<file path="src/rtl/aap_fetch_pkg.sv">
// rtl/aap_fetch_pkg.sv - shared widths and instruction-length helper for the AAP fetch queue
package aap_fetch_pkg;

    localparam int IWORD_W  = 16;
    localparam int INSTR_W  = 32;
    localparam int IS32_BIT = 15;

    // Length of an instruction in 16-bit words, decided by its first word only
    function automatic logic [1:0] instr_words(input logic [IWORD_W-1:0] first);
        return first[IS32_BIT] ? 2'd2 : 2'd1;
    endfunction

endpackage

</file>
<file path="src/rtl/aap_fetch_word_fifo.sv">
// rtl/aap_fetch_word_fifo.sv - word FIFO tagged with fetch address, 0/1/2-word pop, head and head+1 reads
module aap_fetch_word_fifo
    import aap_fetch_pkg::*;
#(
    parameter int DEPTH = 4,
    parameter int DW    = 36,
    localparam int PW   = $clog2(DEPTH),
    localparam int CW   = PW + 1
) (
    input  logic          i_clk,
    input  logic          i_rst,
    input  logic          i_clear,
    input  logic          i_push,
    input  logic [DW-1:0] i_push_data,
    input  logic [1:0]    i_pop_n,
    output logic [CW-1:0] o_count,
    output logic [DW-1:0] o_head,
    output logic [DW-1:0] o_head1
);

    logic [DW-1:0] r_mem [DEPTH];
    logic [PW-1:0] r_head;
    logic [PW-1:0] r_tail;
    logic [CW-1:0] r_count;
    logic [PW-1:0] w_head1;

    assign w_head1 = r_head + PW'(1);
    assign o_count = r_count;
    assign o_head  = r_mem[r_head];
    assign o_head1 = r_mem[w_head1];

    // The producer only pushes with free space, so count never exceeds DEPTH
    always_ff @(posedge i_clk or posedge i_rst) begin
        if (i_rst) begin
            r_head  <= '0;
            r_tail  <= '0;
            r_count <= '0;
            for (int i = 0; i < DEPTH; i++) begin
                r_mem[i] <= '0;
            end
        end else if (i_clear) begin
            r_head  <= '0;
            r_tail  <= '0;
            r_count <= '0;
        end else begin
            if (i_push) begin
                r_mem[r_tail] <= i_push_data;
                r_tail        <= r_tail + PW'(1);
            end
            r_head  <= r_head + PW'(i_pop_n);
            r_count <= r_count + CW'(i_push) - CW'(i_pop_n);
        end
    end

endmodule

</file>
<file path="src/rtl/aap_fetch_queue.sv">
// rtl/aap_fetch_queue.sv - prefetch queue assembling 16/32-bit AAP instructions with redirect support
module aap_fetch_queue
    import aap_fetch_pkg::*;
#(
    parameter int                 IADDR_W  = 20,
    parameter int                 DEPTH    = 4,
    parameter logic [IADDR_W-1:0] RESET_PC = '0
) (
    input  logic               clock,
    input  logic               reset,
    input  logic               flush,
    input  logic [IADDR_W-1:0] flush_pc,
    output logic [IADDR_W-1:0] imem_addr,
    output logic               imem_req,
    input  logic [IWORD_W-1:0] imem_data,
    output logic               out_valid,
    input  logic               out_ready,
    output logic [INSTR_W-1:0] out_instr,
    output logic               out_is32,
    output logic [IADDR_W-1:0] out_pc
);

    localparam int DW = IWORD_W + IADDR_W;
    localparam int CW = $clog2(DEPTH) + 1;

    logic [IADDR_W-1:0] r_fetch_pc;
    logic [IADDR_W-1:0] r_resp_pc;
    logic               r_inflight;
    logic               r_discard;

    logic [CW-1:0]      w_count;
    logic [DW-1:0]      w_head;
    logic [DW-1:0]      w_head1;
    logic [IWORD_W-1:0] w_head_word;
    logic [IWORD_W-1:0] w_head1_word;
    logic [IADDR_W-1:0] w_head_pc;
    logic               w_head_is32;
    logic               w_valid;
    logic               w_issue;
    logic               w_push;
    logic [1:0]         w_pop_n;

    assign w_head_word  = w_head[IWORD_W-1:0];
    assign w_head1_word = w_head1[IWORD_W-1:0];
    assign w_head_pc    = w_head[DW-1:IWORD_W];
    assign w_head_is32  = w_head_word[IS32_BIT];

    // Space is judged before this cycle's pop so issue never depends on out_ready
    assign w_issue = !flush && ((w_count + CW'(r_inflight)) < CW'(DEPTH));
    assign w_push  = r_inflight && !r_discard;

    assign w_valid = (w_count >= CW'(1) && !w_head_is32) ||
                     (w_count >= CW'(2) &&  w_head_is32);

    assign w_pop_n = (w_valid && out_ready && !flush) ? instr_words(w_head_word) : 2'd0;

    assign imem_req  = w_issue && !reset;
    assign imem_addr = reset ? '0 : r_fetch_pc;

    always_comb begin
        out_valid = 1'b0;
        out_instr = '0;
        out_is32  = 1'b0;
        out_pc    = '0;
        if (w_valid) begin
            out_valid = 1'b1;
            out_is32  = w_head_is32;
            out_pc    = w_head_pc;
            out_instr = w_head_is32 ? {w_head_word, w_head1_word}
                                    : {{(INSTR_W-IWORD_W){1'b0}}, w_head_word};
        end
    end

    aap_fetch_word_fifo #(
        .DEPTH (DEPTH),
        .DW    (DW)
    ) u_fifo (
        .i_clk       (clock),
        .i_rst       (reset),
        .i_clear     (flush),
        .i_push      (w_push),
        .i_push_data ({r_resp_pc, imem_data}),
        .i_pop_n     (w_pop_n),
        .o_count     (w_count),
        .o_head      (w_head),
        .o_head1     (w_head1)
    );

    // A response landing in the flush cycle is dropped by the FIFO clear;
    // discard covers any response still owed after the redirect
    always_ff @(posedge clock or posedge reset) begin
        if (reset) begin
            r_fetch_pc <= RESET_PC;
            r_resp_pc  <= '0;
            r_inflight <= 1'b0;
            r_discard  <= 1'b0;
        end else if (flush) begin
            r_fetch_pc <= flush_pc;
            r_inflight <= 1'b0;
            r_discard  <= r_inflight;
        end else begin
            r_inflight <= w_issue;
            r_discard  <= 1'b0;
            if (w_issue) begin
                r_fetch_pc <= r_fetch_pc + IADDR_W'(1);
                r_resp_pc  <= r_fetch_pc;
            end
        end
    end

endmodule

</file>
<file path="config.mk">
export PLATFORM = asap7
export DESIGN_NAME = aap_fetch_queue
export DESIGN_NICKNAME = d
export VERILOG_FILES = /design/src/rtl/aap_fetch_pkg.sv /design/src/rtl/aap_fetch_word_fifo.sv /design/src/rtl/aap_fetch_queue.sv
export SDC_FILE = /design/constraint.sdc
export NUM_CORES = 1
export LEC_CHECK = 0
export ABC_AREA = 1
export BUFFER_PORTS_ARGS = -buffer_cell BUFx2_ASAP7_75t_R
export CAP_MARGIN = 20
export CORE_MARGIN = 1
export CORE_UTILIZATION = 50
export CORNER = WC
export DETAILED_ROUTE_END_ITERATION = 8
export MAX_ROUTING_LAYER = M5
export PLACE_DENSITY = 0.69
export SLEW_MARGIN = 30
export SYNTH_ARGS = -nofsm -noshare
export SYNTH_HDL_FRONTEND = slang
export SYNTH_HIERARCHICAL = 1
export SYNTH_MINIMUM_KEEP_SIZE = 0
export SYNTH_SLANG_ARGS = --single-unit
</file>
<file path="constraint.sdc">
# times in ps, capacitances in fF
create_clock -name clock -period 840 [get_ports clock]
set_input_delay 42 -clock clock [delete_from_list [all_inputs] [get_ports clock]]
set_output_delay 42 -clock clock [all_outputs]
set_load 5 [all_outputs]
</file>
==> Word level (Yosys, flattened, before mapping) <==
Cells that the tools add are included.
{ "totals": {"regBits": 193, "input_bits": 40} }
{ "op_classes": {"n_addsub": 7, "order_cmp": 7, "muxes": 25, "bitwise_logic": 4, "n_reduce_logical": 17} }
{ "ops": {"columns": ["cell", "n"], "rows": [
  ["$bmux 36 s2", 2],
  ["$bwmux 144", 1],
  ["$mux 36", 3],
  ["$mux 20", 4],
  ["$demux 36 s2", 1],
  ["$mux 32", 2],
  ["$mux 16", 2],
  ["$add 20x1->20 const B", 1],
  ["$mux 2", 5],
  ["$ge 3x3->1 const B", 3],
  ["$not 2->3", 3],
  ["$logic_and 1x1->1", 8],
  ["$add 3x1->3", 2],
  ["$add 2x1->2 const B", 2],
  ["$logic_not 1->1", 4],
  ["$mux 1", 4],
  ["$reduce_and 2->1", 2],
  ["$reduce_bool 2->1", 2],
  ["$ge 3x1->1 const B", 1],
  ["$ge 3x2->1 const B", 1],
  ["$lt 3x1->1 const B", 1],
  ["$lt 3x3->1 const B", 1],
  ["$mux 3", 1],
  ["$sub 3x2->3", 1],
  ["other kinds (3)", 3]
]} }

==> Logic depth before layout (Yosys ltp) <==
Gate-level depths: netlist (run 1).
{ "logic_depth": {"depth_word": 12, "ltp_mapped": 14} }

==> By module <==
The synthesis (run 1) kept the hierarchy.
{ "modules_own_cells": {"columns": ["mod", "n_inst", "cells_per_inst", "area_each_um2", "seq_area_each_um2"], "rows": [
  ["aap_fetch_word_fifo", 1, 1258, 167.233, 57.241],
  ["aap_fetch_queue", 1, 412, 48.712, 15.921]
]} }

==> Worst setup path after synthesis (run 1) <==
No wires, ideal clock.
{ "synth_timing": {"path_type": "reg-to-reg", "start": "register u_fifo.r_head[0]", "end": "register u_fifo.r_count[2], in the netlist u_fifo/o_count[2]", "setup_time_ps": 36.5, "arrival_ps": 705.2, "required_ps": 803.5, "slack_ps": 98.3, "path_stages_with_launch": 14, "path_buffers": 4, "period_less_slack_ps": 741.7, "cell_sequence": "DFFASRHQNx1 -> BUFx2 -> BUFx3 -> BUFx2 -> OAI22x1 -> INVx1 -> BUFx2 -> AND4x1 -> XOR2x2 -> NOR2x1 -> FAx1 -> XNOR2x2 -> OAI21x1 -> AOI21x1"} }
{ "synth_between": {"elab_chain_cells": 12} }
{ "synth_rtl": {"columns": ["item", "line_no", "text"], "rows": [
  ["from (decl)", "aap_fetch_word_fifo.sv:22", "logic [PW-1:0] r_head;"],
  ["from (signal assigned)", "aap_fetch_word_fifo.sv:50", "r_head <= r_head + PW'(i_pop_n);"],
  ["$not 2->3 (not written as such) *", "aap_fetch_word_fifo.sv:29", "assign o_head = r_mem[r_head];"],
  ["$bmux 36 s2 *", "aap_fetch_word_fifo.sv:29", null],
  ["$mux 36 (not written as such) * (2 in series)", "aap_fetch_word_fifo.sv:29", null],
  ["net w_head[15]", "aap_fetch_queue.sv:32", "logic [DW-1:0] w_head;"],
  ["$logic_not 1->1", "aap_fetch_queue.sv:52", "assign w_valid = (w_count >= CW'(1) && !w_head_is32) ||"],
  ["$logic_and 1x1->1", "aap_fetch_queue.sv:52", null],
  ["$logic_or 1x1->1", "aap_fetch_queue.sv:52", null],
  ["$logic_and 1x1->1 (2 in series)", "aap_fetch_queue.sv:55", "assign w_pop_n = (w_valid && out_ready && !flush) ? instr_words(w_head_word) : 2'd0;"],
  ["$mux 2 *", "aap_fetch_queue.sv:55", null],
  ["net w_pop_n[0]", "aap_fetch_queue.sv:41", "logic [1:0] w_pop_n;"],
  ["$sub 3x2->3 *", "aap_fetch_word_fifo.sv:51", "r_count <= r_count + CW'(i_push) - CW'(i_pop_n);"],
  ["$mux 3 *", "aap_fetch_word_fifo.sv:41", "end else if (i_clear) begin"],
  ["to (signal assigned)", "aap_fetch_word_fifo.sv:51", null],
  ["to (decl)", "aap_fetch_word_fifo.sv:24", "logic [CW-1:0] r_count;"]
]} }
The timed path passes the listed nets; every way through them passes the cells marked *. The select of a mux whose other input is x is not followed.
A chain may end at the register's enable or synchronous reset.

==> Final worst setup path (run 1) <==
{ "layout_timing": {"start": "register u_fifo.r_head[0]", "end": "output out_instr[13]"} }
{ "layout_lines": {"columns": ["item", "line_no", "text"], "rows": [
  ["$add 2x1->2", "aap_fetch_word_fifo.sv:27", "assign w_head1 = r_head + PW'(1);"],
  ["$not 2->3 (not written as such)", "aap_fetch_word_fifo.sv:30", "assign o_head1 = r_mem[w_head1];"],
  ["$bmux 36 s2", "aap_fetch_word_fifo.sv:30", null],
  ["$mux 16 (not written as such) (2 in series)", "aap_fetch_word_fifo.sv:30", null],
  ["net w_head1[13]", "aap_fetch_queue.sv:33", "logic [DW-1:0] w_head1;"],
  ["$mux 32", "aap_fetch_queue.sv:69", "out_instr = w_head_is32 ? {w_head_word, w_head1_word}"],
  ["$mux 32", "aap_fetch_queue.sv:65", "if (w_valid) begin"],
  ["to (decl)", "aap_fetch_queue.sv:18", "output logic [INSTR_W-1:0] out_instr,"]
]} }
The timed path passes the listed nets, and every way through them passes these cells. The select of a mux whose other input is x is not followed.

==> metrics.txt, run 1 <==
status complete, no violations; I/O pin total between 100 and 150; share of layout cells above drive strength 1 approximately a quarter; worst-skew pair later-pin latency roughly 130 ps; Final setup viols 0; Worst-Margin Slew ~220 ps; max-cap viol count 0; worst path cell trace BUFx2 > XOR2x2 > BUFx2 > OAI21x1 > NAND2x1 > AND2x2 > AO21x1 > AND2x2 > BUFx2; TritonCTS buffer count 17; Chip Height around 22 um; post-DP HPWL around 2800 um; GRT Total Usage between 10 and 15%; min cycle time layout a little under 800 ps; Post-Syn Instances between 1500 and 2000; wire per inst 1.962 um; drt via density about 6.6; M4 wire length 283 um; Buffers on Ports approximately 110; die area between 400 and 500 sq um; mapped cell area roughly 200 sq um; vias in the first global route 13020; # placed instances ~1900; # diodes 0; setup_tns 0 ps; Worst setup EP type output port; RR Startpoint u_fifo/r_head[1]; drt total wl ~4100 um; CTS Sinks between 150 and 200; grt total ovfl 0; clock-pin slew on the worst setup and hold paths ~26 ps; first-pass GRT wire length around 6600 um; CTS tree done; Tcrit/Tclk final about 95%; type of the most critical hold path in2reg; relative max-transition margin between 30% and 40%; most frequent cells in the layout 232 x BUFx2, 207 x NOR2x1, 202 x INVx1; wire length on M2 ~1600 um; P_leak ~2500 nW; final antenna-violating net count 0; Initial DRC Count 236; largest net degree at the start of global routing 70; Syn Area/Cell 0.1320 sq um; commonest non-fill, non-tap cell in the layout BUFx2; Max Fclk ~1.3 GHz; Initial Util 50.71%; Fin Clk Skew between 8 and 9 ps; worst-path maximum fanout 16; CP max stage delay roughly 120 ps; Crit path required time roughly 800 ps; H-tree Lvls 4; layout net count between 1500 and 2000; M3 WL around 2100 um; Core ar. 402.4 sq um; Worst Setup SP u_fifo/r_head[0]; peak supply drop 1.981 mV; most used cell, CP BUFx2; hold_sp imem_data[11]; PD cells 4927 mW/mm^2; CP top delay family buffers and inverters; Worst EP arrival ~750 ps; CP Class reg2out; total number of vias between 10000 and 15000; DR pass1 iterations 4; Slew Limit Fails 0; Final Hold Fails 0; clk buf depth 2; yosys warns 33; DRC 0; area delta synth->final 15.00%; Buf/Inv on CP 3; Site Rows 74; Cell Count, Final, Fillers Out around 2100; Worst setup SP type register; routability cong. 0.5958; Worst Hold Slack about 8.2 ps; root buf cell BUFx4; Crit-path slowest cell DFFASRHQNx1; RSZ-0062 raised after global routing false; width of the die approximately 22 um
[state kept, by name (all words and copies together) (netlist names)]
name / flops
u_fifo/r_mem: 144
u_fifo/r_head: 2
r_fetch_pc: 20
r_inflight: 1
r_resp_pc: 20
r_discard: 1
u_fifo/o_count: 3
u_fifo/r_tail: 2
[worst register-to-register path: cells and delay by family, from the launching register on]
kind / cells / stage delay [ps]
adder cells (fa/ha/maj): 1 / 56
buffers and inverters: 2 / 84
AND/OR/NAND/NOR: 3 / 147
flip-flops: 1 / 128
AO/OA/AOI/OAI: 4 / 104
XOR/XNOR: 2 / 109
[where the power goes]
part | switching (W) | total (W) | leakage, nW | internal [W]
Clock | 0.0000769 | 0.000175 | 109 | 0.0000978
Combinational | 0.000370 | 0.000629 | 1950 | 0.000257
Sequential | 0.0000556 | 0.000353 | 408 | 0.000297
Total | 0.000502 | 0.00116 | 2460 | 0.000651
[layout make-up]
class                      instances  area [sq um]
fill                            2153         167.7
multi-input combinational       1021         109.6
sequential                       193         73.16
timing repair buffer             272         23.94
inverter                         214         9.769
tie                              193         8.442
clock buffer                      27         5.030
tap                              148         4.316
clock inverter                     5        0.4374
[through the flow]
stage | setup slack [ps] | util, % | power, W | cell area (sq um)
finish | 45.51 | 58.32 | 0.001156 | 234.7
detailed placement | 130.5 | 54.19 | 0.0009654 | 218.1
floorplan | 75.82 | - | 0.0008827 | 212.4
CTS | 30.16 | 57.31 | 0.001146 | 230.6
global placement | 144.9 | 53.76 | 0.0009538 | 216.3
global route | 9.159 | 58.32 | 0.001202 | 234.7
[timing repair]
action | CTS | global route
resized for setup | 0 | 0
hold buffers | 97 | 7
setup buffers | 0 | 0
endpoints found under the hold margin | 89 | 21
[routing by layer]
layer | GRT usage, % | part of all wire, % | up-vias
M7 | - | 0 | -
M4 | 1.807 | 7.0 | 65
M3 | 22.27 | 53 | 603
M1 | - | - | 5395
M6 | - | 0 | 0
M2 | 24.34 | 39 | 7716
M5 | 1.902 | 1.6 | 0
[path summary, 6_finish.rpt]
kind	end	slack, ps	depth (start not counted)
setup / recovery	out_instr[13]	46	9
hold / removal	u_fifo/r_mem[47]	8	5
setup reg to reg	u_fifo/o_count[2]	186	12
hold reg to reg	r_resp_pc[15]	91	1
max in group asynchronous	u_fifo/r_mem[43]	543	6
min in group asynchronous	u_fifo/r_mem[93]	19	3
Note: power is estimated with default switching activity, not from simulation.
==> run 2, diff against run 1 <==
Settings changed: PLACE_DENSITY 0.69 to 0.71, SYNTH_HIERARCHICAL 1 to unset, SYNTH_MINIMUM_KEEP_SIZE 0 to unset.
==> metrics.txt, run 2 <==
worst-path maximum fanout 72 (was 16); area delta synth->final 18.96% (was 15.00%); max-cap viol count 0 (unchanged); Max Fclk 1.291 GHz (was 1.259 GHz); Chip Height 20.23 um (was 22.20 um); peak supply drop 1.778 mV (was 1.981 mV); post-synthesis sequential area ratio 44.01%; Crit path required time 798 ps (about the same); largest area contributor in the netlist DFFASRHQNx1; share of layout cells above drive strength 1 29.70% (was 25.40%); Slew Limit Fails 0 (unchanged); vias in the first global route 11020 (was 13020); CP max stage delay 125 ps (about the same); Initial Util 50.50% (was 50.71%); Fill cells 1769 (was 2153); relative max-transition margin 34.50% (was 32.32%); top_reg_cell synth DFFASRHQNx1; largest registers u_fifo.r_mem (144), r_fetch_pc (20), r_resp_pc (20) (was u_fifo/r_mem (144), r_fetch_pc (20), r_resp_pc (20)); top cells by area, synth DFFASRHQNx1 44%, AO21x1 12%, NOR2x1 9.0%; Tcrit/Tclk final 92.19% (was 94.58%); Initial DRC Count 289 (was 236); ys async rst share 100.0%; #FFs+latches synth approximately 190; CTS tree done (unchanged); PD cells 5560 mW/mm^2 (was 4927 mW/mm^2); drt total wl 3648 um (was 4067 um); Post-Syn Instances 1256 (was 1546); largest net degree at the start of global routing 73 (was 70); setup_tns 0 ps (unchanged); Final setup viols 0 (unchanged); worst-skew pair later-pin latency 130 ps (was 129 ps); Util after Layout 60.07% (was 58.32%); wire per inst 2.053 um (was 1.962 um); worst path cell trace BUFx6f > OAI21x1 > NOR2x2 > NOR2x1 > INVx2 > OR3x1 > AND3x1 > BUFx2 (was BUFx2 > XOR2x2 > BUFx2 > OAI21x1 > NAND2x1 > AND2x2 > AO21x1 > AND2x2 > BUFx2); grt total ovfl 0 (unchanged); commonest non-fill, non-tap cell in the layout AO21x1 (was BUFx2); final antenna-violating net count 0 (unchanged); Worst-Margin Slew 209.6 ps (was 216.6 ps); Synth top cells by count 230 x AO21x1, 193 x DFFASRHQNx1, 171 x NOR2x1; GRT Total Usage 14.19% (was 13.50%); Largest Register u_fifo.r_mem (was u_fifo/r_mem); DR pass1 iterations 4 (unchanged); Crit-path slowest cell DFFASRHQNx1 (unchanged); Worst setup SP type register (unchanged); count of cell types in the netlist 36; RSZ-0062 raised after global routing false (unchanged); most frequent cell after synthesis AO21x1; Site Rows 67 (was 74); P_leak 2040 nW (was 2464 nW); die area 409.4 sq um (was 492.9 sq um); layout net count 1671 (was 1953); Worst Hold Slack 4.761 ps (was 8.199 ps); Largest register FFs 144 (unchanged); Worst EP arrival 732 ps (was 752 ps); yosys warns 1 (was 33); status complete, no violations (unchanged); post-CTS setup buffers 0 (unchanged); DRC 0 (unchanged); width of the die 20.23 um (was 22.20 um); H-tree Lvls 4 (unchanged); min cycle time layout 774.4 ps (was 794.5 ps); clock-pin slew on the worst setup and hold paths 28 ps (was 26 ps); root buf cell BUFx4 (unchanged); first-pass GRT wire length 5720 um (was 6565 um); I/O pin total 115 (unchanged); post-synth top area share ~44%; Core ar. 329.2 sq um (was 402.4 sq um); cells on worst reg2reg path 11 (was 12); most frequent cells in the layout 230 x AO21x1, 228 x BUFx2, 193 x DFFASRHQNx1, 193 x TIEHIx1, 170 x NOR2x1 (was 232 x BUFx2, 207 x NOR2x1, 202 x INVx1); Buffers on Ports 114 (unchanged); # diodes 0 (unchanged); CP Class reg2out (unchanged); CTS Sinks 193 (unchanged); Syn Area/Cell 0.1324 sq um (was 0.1320 sq um); Worst setup EP type output port (unchanged); total number of vias 12260 (was 13780); Final Hold Fails 0 (unchanged); type of the most critical hold path in2reg (unchanged); post-DP HPWL 2421 um (was 2773 um); Hold Path Depth 5 (unchanged); drt via density 6.902 (was 6.647); mapped cell area 166.2 sq um (was 204.1 sq um); clk buf depth 2 (unchanged); routability cong. 0.5951 (was 0.5958); Fin Clk Skew 9.976 ps (was 8.244 ps); TritonCTS buffer count 17 (unchanged)
## run 2: logic make-up (layout without fill, tap and decap cells)
group                    after synthesis  in the layout  synth area share [%]
AO/OA/AOI/OAI                        433            433                 25.86
XOR/XNOR                               7              7                0.6753
adder cells (fa/ha/maj)                1              1                0.1228
buffers and inverters                247            442                 8.428
flip-flops                           193            193                 44.01
other                                  1            193               0.02631
AND/OR/NAND/NOR                      374            374                 20.87
## run 2: worst paths after layout
kind	startpoint	end	slack, ps
max in group asynchronous	reset	u_fifo.r_mem[49]	507
setup reg to reg	u_fifo.r_head[0]	u_fifo.o_count[2]	111
min in group asynchronous	reset	r_fetch_pc[17]	20
hold reg to reg	r_resp_pc[13]	u_fifo.r_mem[137]	100
hold / removal	imem_data[14]	u_fifo.r_mem[122]	5
setup / recovery	u_fifo.r_head[0]	out_instr[13]	66
## run 2: stage by stage
step | instance area, sq um | power (W) | instances | worst slack, ps
floorplan | 174.7 | 0.0008295 | 1448 | 277.8
global placement | 181.7 | 0.0009071 | 1627 | 110.8
detailed placement | 183.0 | 0.0009145 | 1633 | 99.96
CTS | 196.1 | 0.001094 | 1766 | 2.338
global route | 197.8 | 0.001138 | 1777 | 33.92
finish | 197.8 | 0.001100 | 1777 | 65.61
## run 2: area by class of cell
cell class                 count  area, sq um  share of cell area, %
multi-input combinational    815        79.08                  39.99
tie                          193        8.442                  4.269
clock buffer                  19        3.776                  1.909
tap                          134        3.907                  1.976
clock inverter                13        2.027                  1.025
timing repair buffer         250        20.03                  10.13
sequential                   193        73.16                  36.99
inverter                     160        7.334                  3.708
## run 2: per-layer routing
layer  up-vias  track usage (%)  part of all wire [%]  routed length (um)
M1        4634                -                     -                   -
M2        6805            26.53                    38                1371
M3         742            22.15                    50                1823
M4          83            2.334                    10                 377
M5           0            2.197                   2.1                  76
M6           0                -                     0                   0
M7           -                -                     0                   0
## run 2: power by group
part,switching (W),internal (W)
logic,0.000290,0.000263
registers,0.0000605,0.000316
clock network,0.0000861,0.0000817
## run 2: timing repair
action,CTS,global route
hold buffers,101,2
endpoints found under the hold margin,115,2
endpoints found under the setup margin,14,15
resized for setup,1,2
## run 2: critical path: cells and delay by family, from the launching register on
| family | cells | cell delay (ps) |
|---|---|---|
| compound gates | 1 | 53 |
| flops | 1 | 125 |
| simple gates | 4 | 184 |
| buf+inv | 3 | 230 |
==> run 3, diff against run 2 <==
Clock period 840 ps to 780 ps, I/O delays scaled along.
==> metrics.txt, run 3 (synthesis results as in run 2) <==
clock-pin slew on the worst setup and hold paths 28 ps (about the same); status complete, no violations (unchanged); Worst setup SP type register (unchanged); layout net count 1687 (was 1671); Comb power frac 50.5% (was 50.4%); Initial DRC Count 237 (was 289); TritonCTS buffer count 17 (unchanged); drt total wl 3676 um (was 3648 um); RSZ-0062 raised after global routing false (unchanged); max-cap viol count 0 (unchanged); Reg power frac 34.3% (about the same); post-DP HPWL 2398 um (was 2421 um); root buf cell BUFx4 (unchanged); Worst Setup SP u_fifo.r_head[1] (was u_fifo.r_head[0]); Worst setup EP type output port (unchanged); r2r setup slk 121 ps (was 111 ps); Max Fclk approximately 1.4 GHz; Worst-Margin Slew 214.9 ps (was 209.6 ps); most frequent cells in the layout 243 x BUFx2, 230 x AO21x1, 193 x DFFASRHQNx1, 193 x TIEHIx1, 171 x NOR2x1 (was 230 x AO21x1, 228 x BUFx2, 193 x DFFASRHQNx1, 193 x TIEHIx1, 170 x NOR2x1); first-pass GRT wire length 5777 um (was 5720 um); Buffers on Ports 114 (unchanged); Slew Limit Fails 0 (unchanged); # placed instances 1631 (was 1633); CP Class reg2out (unchanged); area delta synth->final 19.93% (was 18.96%); # diodes 0 (unchanged); total power 0.001186 W (was 0.001100 W); largest net degree at the start of global routing 99 (was 73); clock power share 15.2% (was 15.3%); commonest non-fill, non-tap cell in the layout BUFx2 (was AO21x1); largest registers u_fifo.r_mem (144), r_fetch_pc (20), r_resp_pc (20) (unchanged); Worst EP arrival 697 ps (was 732 ps); Crit path required time 741 ps (was 798 ps); Fill cells 1793 (was 1769); routability cong. 0.6059 (was 0.5951); relative max-transition margin 32.84% (was 34.50%); setup_tns 0 ps (unchanged); Buf/Inv on CP 7 (was 3); Cell Count, Final, Fillers Out 1793 (was 1777); min cycle time layout between 700 and 800 ps; Final setup viols 0 (unchanged); GRT Total Usage 14.22% (was 14.19%); width of the die 20.23 um (unchanged); Largest Register u_fifo.r_mem (unchanged); CP top delay family buffers and inverters (unchanged); H-tree Lvls 4 (unchanged); Fin Clk Skew 10.28 ps (was 9.976 ps); Chip Height 20.23 um (unchanged); Site Rows 67 (unchanged); I/O pin total 115 (unchanged); Crit-path slowest cell DFFASRHQNx1 (unchanged); total number of vias 12350 (was 12260); sw frac 40.18% (was 39.72%); cells on worst reg2reg path 12 (was 11); drt via density 6.886 (was 6.902); share of layout cells above drive strength 1 30.32% (was 29.70%); vias in the first global route 11300 (was 11020); critical path depth 12 (was 8); Worst R2R End u_fifo.o_count[2] (unchanged); Final Hold Fails 0 (unchanged); CTS tree done (unchanged); Util after Layout 60.56% (was 60.07%); Pint 0.0007076 W (was 0.0006608 W); Largest register FFs 144 (unchanged); wire per inst 2.050 um (was 2.053 um); final antenna-violating net count 0 (unchanged); CP max stage delay 87 ps (was 125 ps); DR pass1 iterations 4 (unchanged); Tcrit/Tclk final 94.31%; worst path cell trace BUFx3 > BUFx12 > OAI21x1 > NOR2x2 > OAI21x1 > INVx2 > NOR2x1 > INVx2 > BUFx6f > BUFx6f > OA21x2 > BUFx2 (was BUFx6f > OAI21x1 > NOR2x2 > NOR2x1 > INVx2 > OR3x1 > AND3x1 > BUFx2); clk buf depth 2 (unchanged); RR Startpoint u_fifo.r_head[1] (was u_fifo.r_head[0]); PD cells 5950 mW/mm^2 (was 5560 mW/mm^2); die area 409.4 sq um (unchanged); DRC 0 (unchanged); worst-skew pair later-pin latency 131 ps (was 130 ps); P_leak 2076 nW (was 2040 nW); type of the most critical hold path in2reg (unchanged); Switch Pwr 0.0004766 W (was 0.0004368 W); CTS Sinks 193 (unchanged); Worst setup endpoint out_pc[7] (was out_instr[13]); Initial Util 50.50% (unchanged); worst-path maximum fanout 30 (was 72); peak supply drop 1.854 mV (was 1.778 mV); Core ar. 329.2 sq um (unchanged); grt total ovfl 0 (unchanged)
[run 3: changes by cell type in the layout (fill, tap and decap cells not counted), sizes merged]
cell and change:
BUF +14, CKINVDC +1, INV +1
[run 3: timing repair]
action | 4_1_cts | 5_1_grt
resized for setup | 1 | 4
setup buffers | 0 | 5
hold buffers | 110 | 3
cloned | 0 | 2
endpoints found under the setup margin | 15 | 23
endpoints found under the hold margin | 85 | 14
[run 3: layout make-up]
cell class | count | area (sq um) | area share (%)
inverters | 160 | 7.377 | 3.700
clock buffers | 18 | 3.441 | 1.726
well taps | 134 | 3.907 | 1.960
repair buffers | 265 | 21.51 | 10.79
repair inverters | 1 | 0.08748 | 0.04388
tie cells | 193 | 8.442 | 4.234
flip-flops and latches | 193 | 73.16 | 36.70
clock inverters | 14 | 2.420 | 1.214
multi-input cells | 815 | 79.02 | 39.64
[run 3: tightest hold or removal path, stage by stage]
cell	delay, ps
BUFx2	23
BUFx2	31
INVx1	19
NOR2x1	18
AO21x1	26
[run 3: power by group through the flow]
stage	Sequential, W	Clock [W]	Combinational (W)
3_3_place_gp	0.000411	0	0.000566
5_1_grt	0.000413	0.000187	0.000628
2_1_floorplan	0.000401	0	0.000492
3_5_place_dp	0.000413	0	0.000575
6_report	0.000407	0.000180	0.000599
4_1_cts	0.000408	0.000181	0.000593
[run 3: worst min path at each step]
stage,start,endpoint,slack (ps),depth (start not counted)
6_report,imem_data[9],u_fifo.r_mem[9],5,5
5_1_grt,imem_data[9],u_fifo.r_mem[9],3,5
4_1_cts,flush_pc[12],r_fetch_pc[12],0.1,6
3_5_place_dp,flush_pc[10],r_fetch_pc[10],73,3
3_3_place_gp,flush_pc[7],r_fetch_pc[7],72,3
2_1_floorplan,flush_pc[13],r_fetch_pc[13],44,2
[run 3: stage by stage]
| step | hold WS [ps] | area (sq um) | setup slack (ps) |
|---|---|---|---|
| global placement | 71.85 | 181.9 | 110.5 |
| detailed placement | 72.52 | 182.2 | 99.31 |
| CTS | 0.1171 | 196.1 | 2.673 |
| global route | 2.811 | 199.4 | 12.23 |
| floorplan | 43.87 | 174.7 | 220.8 |
| finish | 4.602 | 199.4 | 44.36 |
[run 3: per-layer routing]
layer | vias up | routed length (um) | GRT usage (%)
M3 | 728 | 1820 | 22.20
M6 | 0 | 0 | -
M4 | 80 | 372 | 2.153
M2 | 6873 | 1417 | 27.12
M7 | - | 0 | -
M5 | 0 | 65 | 1.829
M1 | 4666 | - | -
